Note: the PDK is modified. The flow below ran on IHP SG13G2 with a modified .lib file, in which the cells' delays, pin capacitances and power were randomly rescaled. The results are therefore not those of the original IHP SG13G2. The other PDK files (.lef, .gds, wire RC) are unchanged.

**src/rtl/dds_pkg.sv**
```systemverilog
// Shared definitions for the DDS start sequencer.
// State codes are exported on state_o for debug LEDs.
package dds_pkg;

    localparam int STATE_W = 3;

    typedef enum logic [STATE_W-1:0] {
        ST_SETTLE  = 3'd0,
        ST_CLEAR   = 3'd1,
        ST_DAC_REQ = 3'd2,
        ST_LOCK    = 3'd3,
        ST_RUN     = 3'd4,
        ST_FAULT   = 3'd5
    } state_t;

    function automatic int max2(input int a, input int b);
        return (a > b) ? a : b;
    endfunction

endpackage

```
**src/rtl/dds_seq_counter.sv**
```systemverilog
// Saturating up-counter with clear, load, enable and terminal-count flag.
// Clear has priority over load, and load has priority over enable.
module dds_seq_counter #(
    parameter int WIDTH = 8
) (
    input  logic             sysclk,
    input  logic             reset_n,
    input  logic             clr,
    input  logic             load,
    input  logic [WIDTH-1:0] load_val,
    input  logic             en,
    input  logic [WIDTH-1:0] term,
    output logic [WIDTH-1:0] cnt,
    output logic             tc
);

    always_ff @(posedge sysclk) begin
        if (!reset_n || clr) begin
            cnt <= '0;
        end else if (load) begin
            cnt <= load_val;
        end else if (en && (cnt != '1)) begin
            cnt <= cnt + 1'b1;
        end
    end

    assign tc = (cnt == term);

endmodule

```
**src/rtl/dds_start_sequencer.sv**
```systemverilog
// Power-up sequencer: settle, accumulator clear, DAC init handshake,
// PLL lock qualification, then run. Wait-stage timeouts latch a fault.
module dds_start_sequencer
    import dds_pkg::*;
#(
    parameter int SETTLE_CYCLES = 1000,
    parameter int CLR_CYCLES    = 16,
    parameter int LOCK_STABLE   = 256,
    parameter int TIMEOUT       = 65535
) (
    input  logic       sysclk,
    input  logic       reset_n,
    input  logic       dac_init_ack,
    input  logic       pll_locked,
    input  logic       retry,
    output logic       acc_clr,
    output logic       dac_init_req,
    output logic       run_en,
    output logic       ready,
    output logic       fault,
    output logic [2:0] state_o
);

    localparam int CNT_MAX = max2(max2(SETTLE_CYCLES, CLR_CYCLES),
                                  max2(LOCK_STABLE, TIMEOUT));
    localparam int CNT_W   = $clog2(CNT_MAX) + 1;

    state_t           state;
    state_t           state_next;
    logic [CNT_W-1:0] stg_cnt;
    logic [CNT_W-1:0] stg_term;
    logic             stg_tc;
    logic             stg_clr;
    logic [CNT_W-1:0] lk_cnt;
    logic             lk_tc;
    logic             lk_clr;
    logic             lock_qual;

    // Stage counter doubles as the timeout counter in DAC_REQ and LOCK
    always_comb begin
        stg_term = '1;
        case (state)
            ST_SETTLE:  stg_term = CNT_W'(SETTLE_CYCLES - 1);
            ST_CLEAR:   stg_term = CNT_W'(CLR_CYCLES - 1);
            ST_DAC_REQ: stg_term = CNT_W'(TIMEOUT - 1);
            ST_LOCK:    stg_term = CNT_W'(TIMEOUT - 1);
            default:    stg_term = '1;
        endcase
    end

    assign stg_clr   = (state_next != state);
    assign lk_clr    = (state != ST_LOCK) || !pll_locked;
    assign lock_qual = pll_locked && lk_tc;

    dds_seq_counter #(.WIDTH(CNT_W)) u_stage_cnt (
        .sysclk   (sysclk),
        .reset_n  (reset_n),
        .clr      (stg_clr),
        .load     (1'b0),
        .load_val ('0),
        .en       (1'b1),
        .term     (stg_term),
        .cnt      (stg_cnt),
        .tc       (stg_tc)
    );

    dds_seq_counter #(.WIDTH(CNT_W)) u_lock_cnt (
        .sysclk   (sysclk),
        .reset_n  (reset_n),
        .clr      (lk_clr),
        .load     (1'b0),
        .load_val ('0),
        .en       (1'b1),
        .term     (CNT_W'(LOCK_STABLE - 1)),
        .cnt      (lk_cnt),
        .tc       (lk_tc)
    );

    always_ff @(posedge sysclk) begin
        if (!reset_n) begin
            state <= ST_SETTLE;
        end else begin
            state <= state_next;
        end
    end

    // Ack beats DAC timeout; qualification beats lock timeout
    always_comb begin
        state_next = state;
        case (state)
            ST_SETTLE: begin
                if (stg_tc) state_next = ST_CLEAR;
            end
            ST_CLEAR: begin
                if (stg_tc) state_next = ST_DAC_REQ;
            end
            ST_DAC_REQ: begin
                if (dac_init_ack)  state_next = ST_LOCK;
                else if (stg_tc)   state_next = ST_FAULT;
            end
            ST_LOCK: begin
                if (lock_qual)     state_next = ST_RUN;
                else if (stg_tc)   state_next = ST_FAULT;
            end
            ST_RUN: begin
                if (!pll_locked)   state_next = ST_LOCK;
            end
            ST_FAULT: begin
                if (retry)         state_next = ST_SETTLE;
            end
            default: state_next = ST_SETTLE;
        endcase
    end

    assign acc_clr      = (state == ST_CLEAR);
    assign dac_init_req = (state == ST_DAC_REQ);
    assign run_en       = (state == ST_RUN);
    assign ready        = (state == ST_RUN);
    assign fault        = (state == ST_FAULT);
    assign state_o      = state;

    logic unused_cnt;
    assign unused_cnt = ^{stg_cnt, lk_cnt};

endmodule

```
**config.mk**
```make
export PLATFORM = ihp-sg13g2
export DESIGN_NAME = dds_start_sequencer
export DESIGN_NICKNAME = d
export VERILOG_FILES = /design/src/rtl/dds_pkg.sv /design/src/rtl/dds_seq_counter.sv /design/src/rtl/dds_start_sequencer.sv
export SDC_FILE = /design/constraint.sdc
export NUM_CORES = 1
export LEC_CHECK = 0
export BUFFER_PORTS_ARGS = -buffer_cell sg13g2_buf_2
export CAP_MARGIN = 20
export CORE_ASPECT_RATIO = 1.25
export CORE_MARGIN = 25
export CORE_UTILIZATION = 56
export CTS_BUF_LIST = sg13g2_buf_4
export CTS_CLUSTER_SIZE = 8
export DETAILED_ROUTE_END_ITERATION = 7
export HOLD_SLACK_MARGIN = 0.1
export LIB_FILES = /design/modified/sg13g2_stdcell_typ_1p20V_25C.lib
export PLACE_DENSITY = 0.81
export SYNTH_ARGS = -nofsm -noshare
export SYNTH_HDL_FRONTEND = slang
export SYNTH_SLANG_ARGS = --single-unit
```
**constraint.sdc**
```tcl
create_clock -name sysclk -period 2.45 [get_ports sysclk]
set_input_delay 0.245 -clock sysclk [delete_from_list [all_inputs] [get_ports sysclk]]
set_output_delay 0.245 -clock sysclk [all_outputs]
set_load 0.01 [all_outputs]
```
**ihp-sg13g2_excerpts/config.mk**
```make
# Some lines of ihp-sg13g2/config.mk
# The design's config.mk overrides what is set with ?=.
export DONT_USE_CELLS += \
sg13g2_lgcp_1 \
sg13g2_sighold \
sg13g2_slgcp_1 \
sg13g2_dfrbp_2
export IO_PLACER_V ?= Metal2
export IO_PLACER_H ?= Metal3
export MIN_ROUTING_LAYER    ?= Metal2
export MAX_ROUTING_LAYER    ?= Metal5
```
**ihp-sg13g2_excerpts/tech.lef**
```lef
# Some lines of ihp-sg13g2/lef/sg13g2_tech.lef
LAYER Metal2
  TYPE ROUTING ;
  DIRECTION VERTICAL ;
  PITCH 0.48 ;
  WIDTH 0.20 ;
END Metal2
LAYER Metal3
  TYPE ROUTING ;
  DIRECTION HORIZONTAL ;
  PITCH 0.42 ;
  WIDTH 0.20 ;
END Metal3
LAYER Metal4
  TYPE ROUTING ;
  DIRECTION VERTICAL ;
  PITCH 0.48 ;
  WIDTH 0.20 ;
END Metal4
LAYER Metal5
  TYPE ROUTING ;
  DIRECTION HORIZONTAL ;
  PITCH 0.42 ;
  WIDTH 0.20 ;
END Metal5
# Some lines of ihp-sg13g2/lef/sg13g2_stdcell.lef
SITE CoreSite
  CLASS CORE ;
  SIZE 0.48 BY 3.78 ;
END CoreSite
```
**ihp-sg13g2_excerpts/setRC.tcl**
```tcl
# Some lines of ihp-sg13g2/setRC.tcl
# kohm/um and pF/um, for estimates until the routed wires are extracted.
set_layer_rc -layer Metal2 -resistance 2.53519E-03 -capacitance 1.69121E-04
set_layer_rc -layer Metal3 -resistance 1.54329E-03 -capacitance 1.82832E-04
set_layer_rc -layer Metal4 -resistance 6.31424E-04 -capacitance 1.66454E-04
set_layer_rc -layer Metal5 -resistance 6.84051E-04 -capacitance 8.57431E-05
set_wire_rc -signal -resistance 2.07259E-03 -capacitance 1.73072E-04
set_wire_rc -clock -resistance 2.48603E-03 -capacitance 1.44812E-04
```
**ihp-sg13g2_excerpts/modified/cells.lib**
```liberty
/* Modified .lib (not the original IHP SG13G2 values) */
/* Excerpt of the modified library that the flow read. Cells: for some kinds of gate, the type with
   the most total area after synthesis of the first run. Some cells of the worst setup path after
   layout of the first run are included. Some of that path's arcs have their delay table, with only
   the index points near the path's slews and loads. The other tables are samples, cut to their
   first index points. Other cells, attributes and tables are omitted. */
/* /design/modified/sg13g2_stdcell_typ_1p20V_25C.lib (modified) */
library (sg13g2_stdcell_typ_1p20V_25C) {
  delay_model : table_lookup;
  capacitive_load_unit (1,pf);
  leakage_power_unit : "1pW";
  time_unit : "1ns";
  voltage_unit : "1V";
  nom_voltage : 1.2;
  power_lut_template (POWER_7x7ds1) {
    variable_1 : input_transition_time;
    variable_2 : total_output_net_capacitance;
  }
  lu_table_template (TIMING_DELAY_7x7ds1) {
    variable_1 : input_net_transition;
    variable_2 : total_output_net_capacitance;
  }
  power_lut_template (passive_POWER_7x1ds1) {
    variable_1 : input_transition_time;
  }
  cell (sg13g2_a21oi_1) {
    area : 9.072;
    cell_leakage_power : 81.2787;
    pin (Y) {
      direction : "output";
      function : "!((A1*A2)+B1)";
    }
    pin (A1) {
      direction : "input";
      capacitance : 0.00304406;
    }
    pin (A2) {
      direction : "input";
      capacitance : 0.00307998;
    }
    pin (B1) {
      direction : "input";
      capacitance : 0.00290707;
    }
  }
  cell (sg13g2_a21oi_2) {
    area : 14.5152;
    pin (Y) {
      direction : "output";
      function : "!((A1*A2)+B1)";
      timing () {
        related_pin : "A1";
        timing_sense : negative_unate;
        timing_type : combinational;
        cell_rise (TIMING_DELAY_7x7ds1) {
          index_1 ("0.0186, 0.0966, 0.174");
          index_2 ("0.001, 0.0468, 0.078");
          values ( \
            "0.0742792, 0.310625, 0.468063", \
            "0.117098, 0.366954, 0.525193", \
            "0.139617, 0.414157, 0.574386" \
          );
        }
      }
    }
    pin (A1) {
      direction : "input";
      capacitance : 0.00587117;
    }
    pin (A2) {
      direction : "input";
      capacitance : 0.00614108;
    }
    pin (B1) {
      direction : "input";
      capacitance : 0.00569651;
    }
  }
  cell (sg13g2_and4_1) {
    area : 14.5152;
    cell_leakage_power : 124.565;
    pin (X) {
      direction : "output";
      function : "(A*B*C*D)";
      timing () {
        related_pin : "A";
        timing_sense : positive_unate;
        timing_type : combinational;
        cell_rise (TIMING_DELAY_7x7ds1) {
          index_1 ("0.0186, 0.0966");
          index_2 ("0.001, 0.0234, 0.039");
          values ( \
            "0.177501, 0.306774, 0.37786", \
            "0.224422, 0.354764, 0.425724" \
          );
        }
      }
    }
    pin (A) {
      direction : "input";
      capacitance : 0.00258305;
    }
    pin (B) {
      direction : "input";
      capacitance : 0.00272041;
    }
    pin (C) {
      direction : "input";
      capacitance : 0.0027154;
    }
    pin (D) {
      direction : "input";
      capacitance : 0.00272407;
    }
  }
  cell (sg13g2_buf_8) {
    area : 23.5872;
    cell_leakage_power : 477.956;
    pin (X) {
      direction : "output";
      function : "A";
      timing () {
        related_pin : "A";
        timing_sense : positive_unate;
        timing_type : combinational;
        cell_fall (TIMING_DELAY_7x7ds1) {
          index_1 ("0.0966, 0.174, 0.3294, 0.6408, 1.263");
          index_2 ("0.001, 0.1872");
          values ( \
            "0.191378, 0.318876", \
            "0.23863, 0.370261", \
            "0.306887, 0.447855", \
            "0.400365, 0.559408", \
            "0.517278, 0.703117" \
          );
        }
      }
    }
    pin (A) {
      direction : "input";
      capacitance : 0.0107929;
    }
  }
  cell (sg13g2_dfrbpq_1) {
    area : 48.9888;
    cell_leakage_power : 500.306;
    pin (Q) {
      direction : "output";
      function : "IQ";
    }
    pin (CLK) {
      direction : "input";
      capacitance : 0.00365598;
      internal_power () {
        rise_power (passive_POWER_7x1ds1) {
          index_1 ("0.0186, 0.0966, 0.174");
          values ( \
            "0.0100526, 0.00970106, 0.00972508" \
          );
        }
      }
    }
    pin (D) {
      direction : "input";
      capacitance : 0.0018739;
    }
    pin (RESET_B) {
      direction : "input";
      capacitance : 0.00671439;
    }
    ff (IQ,IQN) {
      clear : "RESET_B'";
      clocked_on : "CLK";
      next_state : "D";
    }
  }
  cell (sg13g2_dfrbpq_2) {
    area : 50.8032;
    pin (Q) {
      direction : "output";
      function : "IQ";
      timing () {
        related_pin : "CLK";
        timing_sense : non_unate;
        timing_type : rising_edge;
        cell_fall (TIMING_DELAY_7x7ds1) {
          index_1 ("0.0966, 0.174");
          index_2 ("0.001, 0.0468");
          values ( \
            "0.349478, 0.456013", \
            "0.392766, 0.499293" \
          );
        }
      }
    }
    pin (CLK) {
      direction : "input";
      capacitance : 0.00366836;
    }
    pin (D) {
      direction : "input";
      capacitance : 0.00187873;
    }
    pin (RESET_B) {
      direction : "input";
      capacitance : 0.00677255;
    }
    ff (IQ,IQN) {
      clear : "RESET_B'";
      clocked_on : "CLK";
      next_state : "D";
    }
  }
  cell (sg13g2_inv_1) {
    area : 5.4432;
    cell_leakage_power : 83.1642;
    pin (Y) {
      direction : "output";
      function : "!(A)";
      timing () {
        related_pin : "A";
        timing_sense : negative_unate;
        timing_type : combinational;
        cell_rise (TIMING_DELAY_7x7ds1) {
          index_1 ("0.0186, 0.0966");
          index_2 ("0.001, 0.0234");
          values ( \
            "0.0283793, 0.117158", \
            "0.0549701, 0.175783" \
          );
        }
      }
    }
    pin (A) {
      direction : "input";
      capacitance : 0.00275275;
    }
  }
  cell (sg13g2_mux2_1) {
    area : 18.144;
    cell_leakage_power : 280.826;
    pin (X) {
      direction : "output";
      function : "(!S*A0)+(S*A1)";
      timing () {
        related_pin : "A0";
        timing_sense : positive_unate;
        timing_type : combinational;
        cell_rise (TIMING_DELAY_7x7ds1) {
          index_1 ("0.0186, 0.0966");
          index_2 ("0.001, 0.0234");
          values ( \
            "0.115866, 0.219437", \
            "0.16795, 0.272008" \
          );
        }
      }
    }
    pin (A0) {
      direction : "input";
      capacitance : 0.00397619;
    }
    pin (A1) {
      direction : "input";
      capacitance : 0.00412499;
    }
    pin (S) {
      direction : "input";
      capacitance : 0.00722194;
    }
  }
  cell (sg13g2_nand2_1) {
    area : 7.2576;
    cell_leakage_power : 65.8089;
    pin (Y) {
      direction : "output";
      function : "!(A*B)";
    }
    pin (A) {
      direction : "input";
      capacitance : 0.00363627;
    }
    pin (B) {
      direction : "input";
      capacitance : 0.00375243;
    }
  }
  cell (sg13g2_nand2b_1) {
    area : 9.072;
    pin (Y) {
      direction : "output";
      function : "!(!A_N*B)";
      timing () {
        related_pin : "B";
        timing_sense : negative_unate;
        timing_type : combinational;
        cell_rise (TIMING_DELAY_7x7ds1) {
          index_1 ("0.0186, 0.0966, 0.174");
          index_2 ("0.001, 0.0234");
          values ( \
            "0.0295571, 0.102251", \
            "0.0591433, 0.151226", \
            "0.0747757, 0.190381" \
          );
        }
      }
    }
    pin (A_N) {
      direction : "input";
      capacitance : 0.00282515;
    }
    pin (B) {
      direction : "input";
      capacitance : 0.00381197;
    }
  }
  cell (sg13g2_nor3_1) {
    area : 9.072;
    cell_leakage_power : 137.872;
    pin (Y) {
      direction : "output";
      function : "!(A+B+C)";
      internal_power () {
        related_pin : "C";
        rise_power (POWER_7x7ds1) {
          index_1 ("0.0186, 0.0966, 0.174");
          index_2 ("0.001, 0.0234, 0.039");
          values ( \
            "0.00313807, 0.00348325, 0.00347646", \
            "0.00299546, 0.00325662, 0.00327255", \
            "0.00311987, 0.00319771, 0.00321425" \
          );
        }
      }
    }
    pin (A) {
      direction : "input";
      capacitance : 0.00319164;
    }
    pin (B) {
      direction : "input";
      capacitance : 0.0032036;
    }
    pin (C) {
      direction : "input";
      capacitance : 0.00307269;
    }
  }
  cell (sg13g2_nor4_1) {
    area : 10.8864;
    pin (Y) {
      direction : "output";
      function : "!(A+B+C+D)";
      timing () {
        related_pin : "A";
        timing_sense : negative_unate;
        timing_type : combinational;
        cell_rise (TIMING_DELAY_7x7ds1) {
          index_1 ("0.0186, 0.0966");
          index_2 ("0.001, 0.0234, 0.039");
          values ( \
            "0.119346, 0.39408, 0.582949", \
            "0.145396, 0.420933, 0.61028" \
          );
        }
      }
    }
    pin (A) {
      direction : "input";
      capacitance : 0.00316595;
    }
    pin (B) {
      direction : "input";
      capacitance : 0.00318318;
    }
    pin (C) {
      direction : "input";
      capacitance : 0.00315067;
    }
    pin (D) {
      direction : "input";
      capacitance : 0.00300255;
    }
  }
  cell (sg13g2_o21ai_1) {
    area : 9.072;
    cell_leakage_power : 88.648;
    pin (Y) {
      direction : "output";
      function : "!((A1+A2)*B1)";
      timing () {
        related_pin : "A1";
        timing_sense : negative_unate;
        timing_type : combinational;
        cell_rise (TIMING_DELAY_7x7ds1) {
          index_1 ("0.0186, 0.0966");
          index_2 ("0.001, 0.0234");
          values ( \
            "0.0842203, 0.28177", \
            "0.120139, 0.3226" \
          );
        }
      }
    }
    pin (A1) {
      direction : "input";
      capacitance : 0.00431558;
    }
    pin (A2) {
      direction : "input";
      capacitance : 0.00427597;
    }
    pin (B1) {
      direction : "input";
      capacitance : 0.00410833;
    }
  }
  cell (sg13g2_or2_1) {
    area : 9.072;
    pin (X) {
      direction : "output";
      function : "(A+B)";
      timing () {
        related_pin : "B";
        timing_sense : positive_unate;
        timing_type : combinational;
        cell_rise (TIMING_DELAY_7x7ds1) {
          index_1 ("0.0186, 0.0966");
          index_2 ("0.001, 0.0234");
          values ( \
            "0.0944652, 0.213247", \
            "0.15632, 0.276363" \
          );
        }
      }
    }
    pin (A) {
      direction : "input";
      capacitance : 0.00323406;
    }
    pin (B) {
      direction : "input";
      capacitance : 0.00300923;
    }
  }
  cell (sg13g2_or4_1) {
    area : 14.5152;
    cell_leakage_power : 142.725;
    pin (X) {
      direction : "output";
      function : "(A+B+C+D)";
    }
    pin (A) {
      direction : "input";
      capacitance : 0.00339008;
    }
    pin (B) {
      direction : "input";
      capacitance : 0.00327127;
    }
    pin (C) {
      direction : "input";
      capacitance : 0.00322835;
    }
    pin (D) {
      direction : "input";
      capacitance : 0.0031208;
    }
  }
  cell (sg13g2_tiehi) {
    area : 7.2576;
    cell_leakage_power : 52.8402;
    pin (L_HI) {
      direction : "output";
      function : "1";
    }
  }
  cell (sg13g2_xor2_1) {
    area : 14.5152;
    cell_leakage_power : 214.388;
    pin (X) {
      direction : "output";
      function : "(A^B)";
      timing () {
        related_pin : "A";
        timing_sense : non_unate;
        timing_type : combinational;
        cell_rise (TIMING_DELAY_7x7ds1) {
          index_1 ("0.0186, 0.0966, 0.174");
          index_2 ("0.001, 0.0234");
          values ( \
            "0.0622498, 0.202107", \
            "0.09258, 0.237193", \
            "0.111141, 0.266728" \
          );
        }
      }
      internal_power () {
        related_pin : "B";
        rise_power (POWER_7x7ds1) {
          index_1 ("0.0186, 0.0966");
          index_2 ("0.001, 0.0234, 0.039");
          values ( \
            "0.00497244, 0.00467945, 0.00452797", \
            "0.0044848, 0.00444595, 0.00434809" \
          );
        }
      }
    }
    pin (A) {
      direction : "input";
      capacitance : 0.00804338;
    }
    pin (B) {
      direction : "input";
      capacitance : 0.00718985;
    }
  }
}
```
(results with the modified .lib)
## The excerpt's cells in the synthesized netlist of the first run

Cells by type:

| cell type | number | total area (sq um) |
|---|---|---|
| dfrbpq_1 | 37 | 1812.6 |
| nor3_1 | 24 | 217.7 |
| xor2_1 | 14 | 203.2 |
| nand2_1 | 19 | 137.9 |
| a21oi_1 | 12 | 108.9 |
| o21ai_1 | 11 | 99.8 |
| and4_1 | 6 | 87.1 |
| nor4_1 | 8 | 87.1 |
| buf_8 | 3 | 70.8 |
| inv_1 | 11 | 59.9 |
| or4_1 | 3 | 43.5 |
| mux2_1 | 2 | 36.3 |
| or2_1 | 3 | 27.2 |
| nand2b_1 | 2 | 18.1 |
| a21oi_2 | 1 | 14.5 |
| tiehi | 1 | 7.3 |
| types not in the excerpt (14) | 91 | 881.7 |
| all cells | 248 | 3913.6 |

## Worst setup path after layout of the first run, arc by arc

With extracted wires. A load is pins plus wire; the timer also models wire resistance, so a delay can differ from the table's value at that load.

| start of the path | value |
|---|---|
| kind | register -> register |
| launch clock arrival | 0.5136 ns |

Arc by arc:

| cell type | pins | edge in and out | input wire delay (ns) | input slew (ns) | fanout | output load (pF) | cell delay (ns) |
|---|---|---|---|---|---|---|---|
| dfrbpq_2 | CLK->Q | rise->fall | 0.0000 | 0.1012 | 8 | 0.0421 | 0.4474 |
| buf_8 | A->X | fall->fall | 0.0003 | 0.1316 | 4 | 0.0183 | 0.2248 |
| nand2b_1 | B->Y | fall->rise | 0.0001 | 0.0508 | 3 | 0.0131 | 0.0854 |
| or2_1 | B->X | rise->rise | 0.0001 | 0.0789 | 1 | 0.0064 | 0.1709 |
| a21oi_2 | A1->Y | rise->fall | 0.0001 | 0.0696 | 4 | 0.0224 | 0.1811 |
| a21oi_2 | A1->Y | fall->rise | 0.0002 | 0.1504 | 1 | 0.0064 | 0.1646 |
| nand3_1 | B->Y | rise->fall | 0.0000 | 0.1177 | 4 | 0.0346 | 0.3373 |
| buf_8 | A->X | fall->fall | 0.0004 | 0.3422 | 7 | 0.0315 | 0.3339 |
| nor4_1 | A->Y | fall->rise | 0.0003 | 0.0775 | 1 | 0.0039 | 0.1747 |

| at the end point | value |
|---|---|
| arrival time | 2.6350 ns |
| required time | 2.7158 ns |
| setup slack | 0.0808 ns |

(results with the modified .lib)
==> qor.txt, run 1 <==
CP Capture Type: flop
Core Rows: 24
Vias in the first global route: 1909
Fill cells: 317
Clock Pin Slew Worst Setup and Hold Paths: 0.10 ns
Total Wirelength: 6680 µm
Share of cells above drive strength 1: 0.130
Synth top area cells: dfrbpq_1 (46%), nor3_1 (5.6%), nor2_1 (5.2%)
Hold Path Class: primary input to flop
Max-fanout violation count: 0
Status: completed
Fin nets: 330
Number of H-tree levels: 3
#FFs+latches synth: 37
Worst Path Max Fanout: 8
Tap cells: 0
Ports: 13
Clk sinks: 37
Hold Path Cell Cnt: 4
Final min period: 2.37 ns
Largest net degree at the start of global routing: 9
Seq/Total Area, Yosys: 0.463
Post-route ant nets: 0
Root Buffer: buf_4
Final Non-Filler Cells: 330
CTS tree: done
Largest family of logic cells by synthesized area: simple AND/OR/NAND/NOR gates
Vias per cell: 5.93
Routability Congestion: 0.472
Simple-Gate Fraction of Synth Area: 0.323
DP Cell Count: 310
Setup tns final: 0 ns
Starting Density: 0.584
Max Slew Vio Count: 0
Yosys cell types: 30
GRT overflow: 0
IO buf count: 12
Die area: 0.0179 mm²
Ys Warns: 1
PD cells: 235 mW/mm²
Post-Synthesis Cells: 248
ANT cells: 0
Syn Std Cell Area: 0.00391 mm²
Via count: 1958
RSZ-0062 raised after global routing: true
Worst skew pair latency: 0.51 ns
Floorplan core area: 0.00671 mm²
Pleak: 139 nW
Compound-cell area share of the yosys netlist: 0.0728
CP startpoint kind: flop
Total GRT Usage: 0.0542
HPWL Detailed: 5080 µm
Die X: 125 µm
Reg2reg path depth: 8
WL Metal4: 433 µm
Area grow syn2layout: 19.1%
Slew headroom: 0.721
Initial antenna violation count: 0
CTS buffer count: 9
First-pass GRT wire length: 11000 µm
Crit Path Class: flop to flop
Hold Vio Cnt, Final: 0
FMAX: 422 MHz
Reg area: 0.00182 mm²
Worst EP arrival: 2.64 ns
Avg Inst Size Synth: 15.8 µm²
Worst slew pin tran: 0.700 ns
1st-iter DRT viols: 182
Drc violations: 0
DRT Pass-1 Iters: 4
Peak supply drop: 2580 µV
Metal2 Routed Length: 3940 µm
Xor/xnor share of the synthesized area: 0.0853
Area of the multi-input gates: 0.00194 mm²
Critical Path RT: 2.72 ns
Clk_skew: 0.0113 ns
Final period util: 0.967
Mux share of post-synthesis cell area: 0.00927
Height of the die: 143 µm
Max cap viols: 0
Area fraction of the dominant cell type after synthesis: 0.463
Clock buffer depth: 2
Wire per inst: 20.3 µm
Area leader, netlist: dfrbpq_1
WL Metal3: 2290 µm
Final setup fails: 0
-- report_power, final --
| part | internal [mW] | switching [mW] |
|---|---|---|
| Combinational | 0.00890 | 0.0203 |
| Sequential | 0.735 | 0.00327 |
| Clock | 0.151 | 0.176 |
| Total | 0.895 | 0.199 |
-- flip-flops by register name (all words and copies together) (netlist names) --
name and cells:
u_lock_cnt.cnt 17, state_o 3, u_stage_cnt.cnt 17
-- final timing paths --
check	start	to	slack [ns]
max	state_o[2]	u_stage_cnt.cnt[9]	0.08
min	dac_init_ack	state_o[2]	0.20
min reg2reg	u_lock_cnt.cnt[7]	u_lock_cnt.cnt[7]	0.56
max reg2reg	state_o[2]	u_stage_cnt.cnt[9]	0.08
-- Yosys cell counts, drive strengths merged --
| library cell | count |
|---|---|
| xor2 | 14 |
| a221oi | 1 |
| a22oi | 2 |
| dfrbpq | 37 |
| nor3 | 24 |
| nand2 | 19 |
| a21o | 2 |
| and2 | 4 |
| xnor2 | 9 |
| o21ai | 11 |
| nor2b | 6 |
| nor2 | 28 |
| and3 | 6 |
| nand3 | 14 |
| or3 | 1 |
| nand2b | 3 |
| mux2 | 2 |
| nor4 | 8 |
| nand4 | 11 |
| inv | 11 |
| buf | 9 |
| or2 | 3 |
| tiehi | 1 |
| and4 | 6 |
| a21oi | 13 |
| or4 | 3 |
-- final cells by class --
type,count,share of cell area
Multi-Input combinational cell,190,0.417
Clock buffer,12,0.0374
Timing Repair Buffer,39,0.0798
Tie cell,37,0.0576
Clock inverter,4,0.00467
Inverter,11,0.0129
Sequential cell,37,0.391
-- critical path, stage by stage (launching register included) --
cell      delay (ns)
dfrbpq_2        0.45
buf_8           0.22
nand2b_1        0.09
or2_1           0.17
a21oi_2         0.18
a21oi_2         0.16
nand3_1         0.34
buf_8           0.33
nor4_1          0.17
-- placed cells by master, fill, tap and decap left out --
master and count:
xnor2_1 9, dfrbpq_1 32, o21ai_1 11, nand3_1 14, and4_1 6, dfrbpq_2 5, xor2_1 14, nor2_1 28
nand4_1 11, tiehi 37, buf_1 18, nor3_2 1, or4_1 3, nand2_1 19, nand2b_2 1, a21oi_2 4
mux2_1 2, inv_1 15, or2_1 3, a21oi_1 9, or3_1 1, a22oi_1 2, and2_1 4, a221oi_1 1
nor2b_1 6, dlygate4sd3_1 1, buf_8 3, buf_4 12, nand2b_1 2, a21o_1 2, nor4_1 8, buf_2 17
nor3_1 23, and3_1 6
-- logic make-up after synthesis --
logic type / count (synthesis)
mux: 2
flops: 37
other cells: 1
buf+inv: 20
simple gates: 136
compound gates: 29
xor+xnor: 23
-- timing repair --
action                                  4_1_cts  5_1_grt
endpoints found under the setup margin        0       18
setup buffers                                 0        3
gates resized for setup                       0       14
endpoints found under the hold margin         1        0
hold buffers                                  1        0
-- metrics by stage --
| stage | utilization | area [µm²] | total power [mW] | setup WS, ns | hold slack, ns |
|---|---|---|---|---|---|
| 5_1_grt | 0.695 | 4660 | 1.13 | -0.0715 | 0.181 |
| 3_3_place_gp | 0.648 | 4350 | 0.782 | 0.181 | 0.507 |
| 4_1_cts | 0.680 | 4560 | 1.10 | 0.0674 | 0.179 |
| 2_1_floorplan | - | 4180 | 0.775 | -0.000832 | 0.390 |
| 3_5_place_dp | 0.648 | 4350 | 0.782 | 0.119 | 0.519 |
| 6_report | 0.695 | 4660 | 1.09 | 0.0808 | 0.200 |
-- per-layer routing --
layer,vias up,part of all wire,GRT usage
Metal1,1027,-,-
Metal4,2,0.065,0.00348
Metal5,-,0.0027,0
Metal2,850,0.59,0.161
Metal3,79,0.34,0.0660
Power figures use the tool's default switching activity.
==> inputs of run 2 (changes only) <==
--- a/config.mk
+++ b/config.mk
@@ -5,14 +5,13 @@
 export SDC_FILE = /design/constraint.sdc
 export NUM_CORES = 1
 export LEC_CHECK = 0
-export BUFFER_PORTS_ARGS = -buffer_cell sg13g2_buf_2
 export CAP_MARGIN = 20
-export CORE_ASPECT_RATIO = 1.25
 export CORE_MARGIN = 25
-export CORE_UTILIZATION = 56
+export CORE_UTILIZATION = 58
 export CTS_BUF_LIST = sg13g2_buf_4
 export CTS_CLUSTER_SIZE = 8
 export DETAILED_ROUTE_END_ITERATION = 7
+export DONT_BUFFER_PORTS = 1
 export HOLD_SLACK_MARGIN = 0.1
 export LIB_FILES = /design/modified/sg13g2_stdcell_typ_1p20V_25C.lib
 export PLACE_DENSITY = 0.81
(results with the modified .lib)
==> run 2 against run 1 <==
Combinational power fell by 10%. Clock-buffer cell count unchanged. Sequential share of layout area is 0.31 points higher. Wire length fell by 6.8%. Sequential power hardly changed. Clock skew up 0.0051 ns. Non-clock buffer count fell by 3. Via count down 3.8%. Critical endpoint unchanged.
==> qor.txt, run 2 (same netlist as run 1, synthesis figures left out) <==
Via count: 1884 (-3.8%)
1st-iter DRT viols: 106 (-42%)
Number of H-tree levels: 3 (unchanged)
Post-route cell area: 0.00461 mm² (-1.1%)
Post-route ant nets: 0 (unchanged)
Worst EP arrival: 2.62 ns (-0.02 ns)
Worst skew pair latency: 0.51 ns (about the same)
CP delay by family, top: simple AND/OR/NAND/NOR gates
Status: completed
Core Rows: 21 (-13%)
Hold Vio Cnt, Final: 0 (unchanged)
Clk_skew: 0.0164 ns (+0.00513 ns)
Worst r2r dst: u_stage_cnt.cnt[9]
CTS buffer count: 9 (unchanged)
Ports: 13 (unchanged)
Starting Density: 0.604 (+0.0206)
Worst slew pin tran: 0.679 ns (-0.0214 ns)
RR Startpoint: state_o[1]
CP startpoint kind: flop
Final period util: 0.949 (-0.0184)
Total Power: 1.09 mW (-0.49%)
Setup tns final: 0 ns (unchanged)
Final setup fails: 0 (unchanged)
DP Area: 0.00425 mm² (-2.1%)
Total GRT Usage: 0.0514 (-0.00271)
Initial antenna violation count: 0 (unchanged)
Routability Congestion: 0.482 (+2.2%)
Commonest non-fill, non-tap cell in the layout: tiehi
Pre-CTS WS: 0.0711 ns (-0.0475 ns)
Clock buffer depth: 2 (unchanged)
Total Wirelength: 6230 µm (-6.8%)
Die X: 132 µm (+5.9%)
First-pass GRT wire length: 10600 µm (-3.2%)
IO buf count: 0 (-12)
ANT cells: 0 (unchanged)
DP Cell Count: 301 (-2.9%)
Peak supply drop: 1390 µV (-46%)
Final Non-Filler Cells: 327 (-0.91%)
FMAX: 430 MHz (+1.9%)
Root Buffer: buf_4
Final min period: 2.32 ns (-0.0451 ns)
Max cap viols: 0 (unchanged)
CP peak stage delay: 0.43 ns (-0.02 ns)
Hold Path Class: primary input to flop
CP Capture Type: flop
Clock Pin Slew Worst Setup and Hold Paths: 0.10 ns (about the same)
Critical Path RT: 2.75 ns (+0.03 ns)
Reg2reg path depth: 7 (-1)
Fin nets: 327 (-0.91%)
Hold Path Cell Cnt: 4 (unchanged)
Max Slew Vio Count: 0 (unchanged)
Floorplan core area: 0.00648 mm² (-3.4%)
Crit Path Class: flop to flop
Pleak: 125 nW (-9.9%)
Hold Crit Start: dac_init_ack
DRT Pass-1 Iters: 4 (unchanged)
CP Cell Sequence: or2_1, or4_1, nand3_1, nand4_1, a21oi_2, buf_8, nor4_1
RSZ-0062 raised after global routing: false
Share of cells above drive strength 1: 0.0703 (-0.0600)
Drc violations: 0 (unchanged)
Worst Path Max Fanout: 8 (unchanged)
HPWL Detailed: 4600 µm (-9.3%)
Wire per inst: 19.0 µm (-5.9%)
Die area: 0.0175 mm² (-2.4%)
Vias per cell: 5.76 (-2.9%)
WL Metal3: 2600 µm (+13%)
Commonest cells after routing, fill and taps aside: tiehi (37), dfrbpq_1 (35), nor2_1 (28)
Reg2Reg Setup Slack: 0.13 ns (+0.05 ns)
GRT overflow: 0 (unchanged)
Clk sinks: 37 (unchanged)
Largest net degree at the start of global routing: 9 (unchanged)
Metal2 Routed Length: 3530 µm (-10%)
Tap cells: 0 (unchanged)
PD cells: 236 mW/mm² (+0.61%)
Max-fanout violation count: 0 (unchanged)
CTS tree: done
Worst Hold End: state_o[1]
Area grow syn2layout: 17.8%
Slowest CP cell: dfrbpq_2
Vias in the first global route: 1911 (+0.10%)
Slew headroom: 0.729 (+0.00854)
Height of the die: 132 µm (-7.9%)
Final Worst Setup Slack: 0.126 ns (+0.0451 ns)
Buffer and inverter count on the worst path: 1 (-1)
WL Metal4: 101 µm (-77%)
-- run 2: what timing repair did --
item	in CTS	in global routing
setup endpoints to repair	0	24
setup buffers	0	6
gates resized for setup	0	10
hold buffers	4	0
hold endpoints to repair	8	0
-- run 2: final cells by class --
type                       count  area (µm²)
sequential                    37        1820
fill                         314        1870
timing repair buffer          36         350
multi-input combinational    190        1920
clock inverter                 4        21.8
clock buffer                  12         174
tie                           37         269
inverter                      11        59.9
-- run 2: worst max-delay path by stage --
| stage | start | endpoint | cells past startpoint |
|---|---|---|---|
| final | state_o[1] | u_stage_cnt.cnt[9] | 7 |
| after global routing | state_o[2] | u_stage_cnt.cnt[9] | 8 |
| after CTS | state_o[1] | u_stage_cnt.cnt[12] | 7 |
| after detailed placement | state_o[1] | u_stage_cnt.cnt[12] | 7 |
| after global placement | state_o[1] | u_stage_cnt.cnt[13] | 7 |
| after floorplan | state_o[1] | u_stage_cnt.cnt[0] | 8 |
-- run 2: power by group --
part	internal, mW	switching (mW)	total, mW
Sequential	0.735	0.00294	0.738
Combinational	0.00800	0.0182	0.0263
Clock	0.151	0.174	0.324
-- run 2: per-stage QoR --
| step | util | hold slack (ns) |
|---|---|---|
| 5_1_grt | 0.711 | 0.224 |
| 6_report | 0.711 | 0.196 |
| 2_1_floorplan | - | 0.390 |
| 3_3_place_gp | 0.657 | 0.402 |
| 3_5_place_dp | 0.657 | 0.399 |
| 4_1_cts | 0.697 | 0.177 |
-- run 2: routing by layer --
metal,part of all wire,global-route usage
Metal2,0.57,0.132
Metal3,0.42,0.0794
Metal4,0.016,0
Metal5,0,0
-- run 2: worst register-to-register path: cells and delay by family, from the launching register on --
family	cells	stage delay, ns
DFF	1	0.43
AOI/OAI and AO/OA	1	0.35
and+or+nand+nor	5	1.04
buffers and inverters	1	0.30
==> inputs of run 3 (changes only) <==
--- a/config.mk
+++ b/config.mk
@@ -6,8 +6,10 @@
 export NUM_CORES = 1
 export LEC_CHECK = 0
 export CAP_MARGIN = 20
+export CELL_PAD_IN_SITES_DETAIL_PLACEMENT = 1
+export CELL_PAD_IN_SITES_GLOBAL_PLACEMENT = 2
 export CORE_MARGIN = 25
-export CORE_UTILIZATION = 58
+export CORE_UTILIZATION = 39
 export CTS_BUF_LIST = sg13g2_buf_4
 export CTS_CLUSTER_SIZE = 8
 export DETAILED_ROUTE_END_ITERATION = 7
(results with the modified .lib)
==> run 3 against run 2 <==
Non-clock buffer count rose by 11. Clock skew fell by 0.0041 ns. Sequential share of layout area fell by 1.4 points. Utilization is 22 points lower. Critical path type unchanged. Largest power group unchanged. Highest routed layer unchanged.
==> qor.txt, run 3 (same netlist as run 1, synthesis figures left out) <==
GRT overflow: 0 (unchanged)
CP most frequent cell: buf_1
Peak supply drop: 1400 µV (+0.82%)
Post-route cell area: 0.00478 mm² (+3.7%)
RR Startpoint: state_o[1]
Hold Path Cell Cnt: 4 (unchanged)
DRT Pass-1 Iters: 4 (unchanged)
First-pass GRT wire length: 11500 µm (+9.0%)
Slew headroom: 0.748 (+0.0184)
Floorplan core area: 0.00977 mm² (+51%)
Clock Pin Slew Worst Setup and Hold Paths: 0.10 ns (about the same)
Core Rows: 26 (+24%)
Hold Vio Cnt, Final: 0 (unchanged)
Number of H-tree levels: 3 (unchanged)
Status: completed
1st-iter DRT viols: 97 (-8.5%)
HPWL Detailed: 5370 µm (+17%)
Ports: 13 (unchanged)
Buffer and inverter count on the worst path: 3 (+2)
Routability Congestion: 0.488 (+1.1%)
Clock buffer depth: 2 (unchanged)
IO buf count: 0 (unchanged)
Vias in the first global route: 1970 (+3.1%)
Max cap viols: 0 (unchanged)
Die X: 150 µm (+14%)
Max-fanout violation count: 0 (unchanged)
Crit Path Class: flop to flop
Comb pwr share: 0.027 (+0.003)
FMAX: 408 MHz (-5.1%)
Worst skew pair latency: 0.53 ns (+0.02 ns)
Final Non-Filler Cells: 334 (+2.1%)
CP Capture Type: flop
Post-route ant nets: 0 (unchanged)
End point of the critical path: u_stage_cnt.cnt[3]
Reg2reg path depth: 8 (+1)
Final core utilization: 0.489 (-0.222)
Fin Hold WS: 0.155 ns (-0.0413 ns)
Flop pwr share: 0.679 (about the same)
CP delay by family, top: buffers and inverters
CP startpoint kind: flop
Root Buffer: buf_4
Vias per cell: 5.68 (-1.5%)
Crit path from: state_o[1]
CP peak stage delay: 0.47 ns (+0.04 ns)
Slowest CP cell: dfrbpq_2
Starting Density: 0.401 (-0.203)
Total GRT Usage: 0.0460 (-0.00547)
Tap cells: 0 (unchanged)
DP Cell Count: 306 (+1.7%)
Pleak: 269 nW (+120%)
Height of the die: 150 µm (+14%)
Die area: 0.0226 mm² (+29%)
Clk sinks: 37 (unchanged)
Share of cells above drive strength 1: 0.117 (+0.0464)
Largest net degree at the start of global routing: 9 (unchanged)
Hold Path Class: primary input to flop
Total Wirelength: 7230 µm (+16%)
RSZ-0062 raised after global routing: true
Number of cells on the critical path: 8 (+1)
Max Slew Vio Count: 0 (unchanged)
DP Area: 0.00429 mm² (+0.81%)
Commonest cells after routing, fill and taps aside: tiehi (37), dfrbpq_1 (35), buf_1 (31)
Worst slew pin tran: 0.632 ns (-0.0462 ns)
Initial antenna violation count: 0 (unchanged)
PD cells: 228 mW/mm² (-3.6%)
Worst Path Max Fanout: 8 (unchanged)
CTS buffer count: 9 (unchanged)
Fin nets: 338 (+3.4%)
Critical Path RT: 2.80 ns (+0.05 ns)
Final setup fails: 0 (unchanged)
Net load switching power: 0.197 mW (+1.2%)
CTS tree: done
Area grow syn2layout: 22.1%
Wire per inst: 21.6 µm (+14%)
Reg2Reg Setup Slack: 0.0006 ns (-0.13 ns)
Commonest non-fill, non-tap cell in the layout: tiehi
Clk pwr share: 0.294 (-0.004)
Via count: 1896 (+0.64%)
Int Pwr: 0.890 mW (-0.37%)
Final period util: 1.00 (+0.0511)
ANT cells: 0 (unchanged)
Drc violations: 0 (unchanged)
CP Cell Sequence: or2_1, buf_1, buf_1, o21ai_1, nand4_1, a21oi_2, buf_2, nor4_2
Worst r2r dst: u_stage_cnt.cnt[3]
Clk_skew: 0.0123 ns (-0.00411 ns)
Final min period: 2.45 ns (+0.125 ns)
Total Power: 1.09 mW (about the same)
Switching share of power: 0.181 (+0.00234)
Worst EP arrival: 2.80 ns (+0.18 ns)
[run 3: changes by cell type in the layout (fill, tap and decap cells not counted), moves of 3 or more]
cell	delta
buf_1	+6
buf_2	+5
nor3_2	+5
nor3_1	-5
inv_1	-4
nor4_2	+3
nor4_1	-3
[run 3: stage by stage]
step           setup TNS (ns)  setup slack [ns]
2_1_floorplan        -0.00832         -0.000832
3_3_place_gp                0            0.0338
3_5_place_dp           -0.589           -0.0840
4_1_cts              -0.00665          -0.00665
5_1_grt                 -2.25            -0.143
6_report                    0          0.000592
[run 3: worst min path at each step]
stage / slack, ns / end / start
after floorplan: 0.39 / state_o[0] / reset_n
after global placement: 0.43 / state_o[0] / reset_n
after detailed placement: 0.43 / state_o[0] / reset_n
after CTS: 0.21 / state_o[1] / dac_init_ack
after global routing: 0.15 / state_o[1] / dac_init_ack
final: 0.15 / state_o[1] / dac_init_ack
[run 3: layout make-up]
cell class	instances	area [µm²]
sequential	37	1820
multi-input combinational	190	2000
tie	37	269
clock buffer	12	174
fill	713	4990
timing repair buffer	47	457
inverter	11	59.9
[run 3: layer usage]
layer	GRT usage	wire, µm
Metal4	0	112
Metal2	0.120	4150
Metal3	0.0693	2970
Metal5	0	0
[run 3: power by group through the flow]
stage	sequential, mW	clock [mW]	combinational, mW
floorplan	0.758	0	0.0175
global placement	0.759	0	0.0194
detailed placement	0.759	0	0.0202
CTS	0.738	0.328	0.0266
finish	0.738	0.320	0.0294
global route	0.737	0.360	0.0333
[run 3: timing repair]
action,in CTS,in global routing
pin swaps,2,11
hold buffers,4,0
setup buffers,6,6
cloned,0,0
endpoints found under the hold margin,4,0
resized for setup,5,22
endpoints found under the setup margin,24,29
[run 3: tightest hold or removal path: cells and delay by family]
kind            cells  cell delay (ns)
compound gates      2             0.26
simple gates        1             0.04
buf+inv             1             0.09
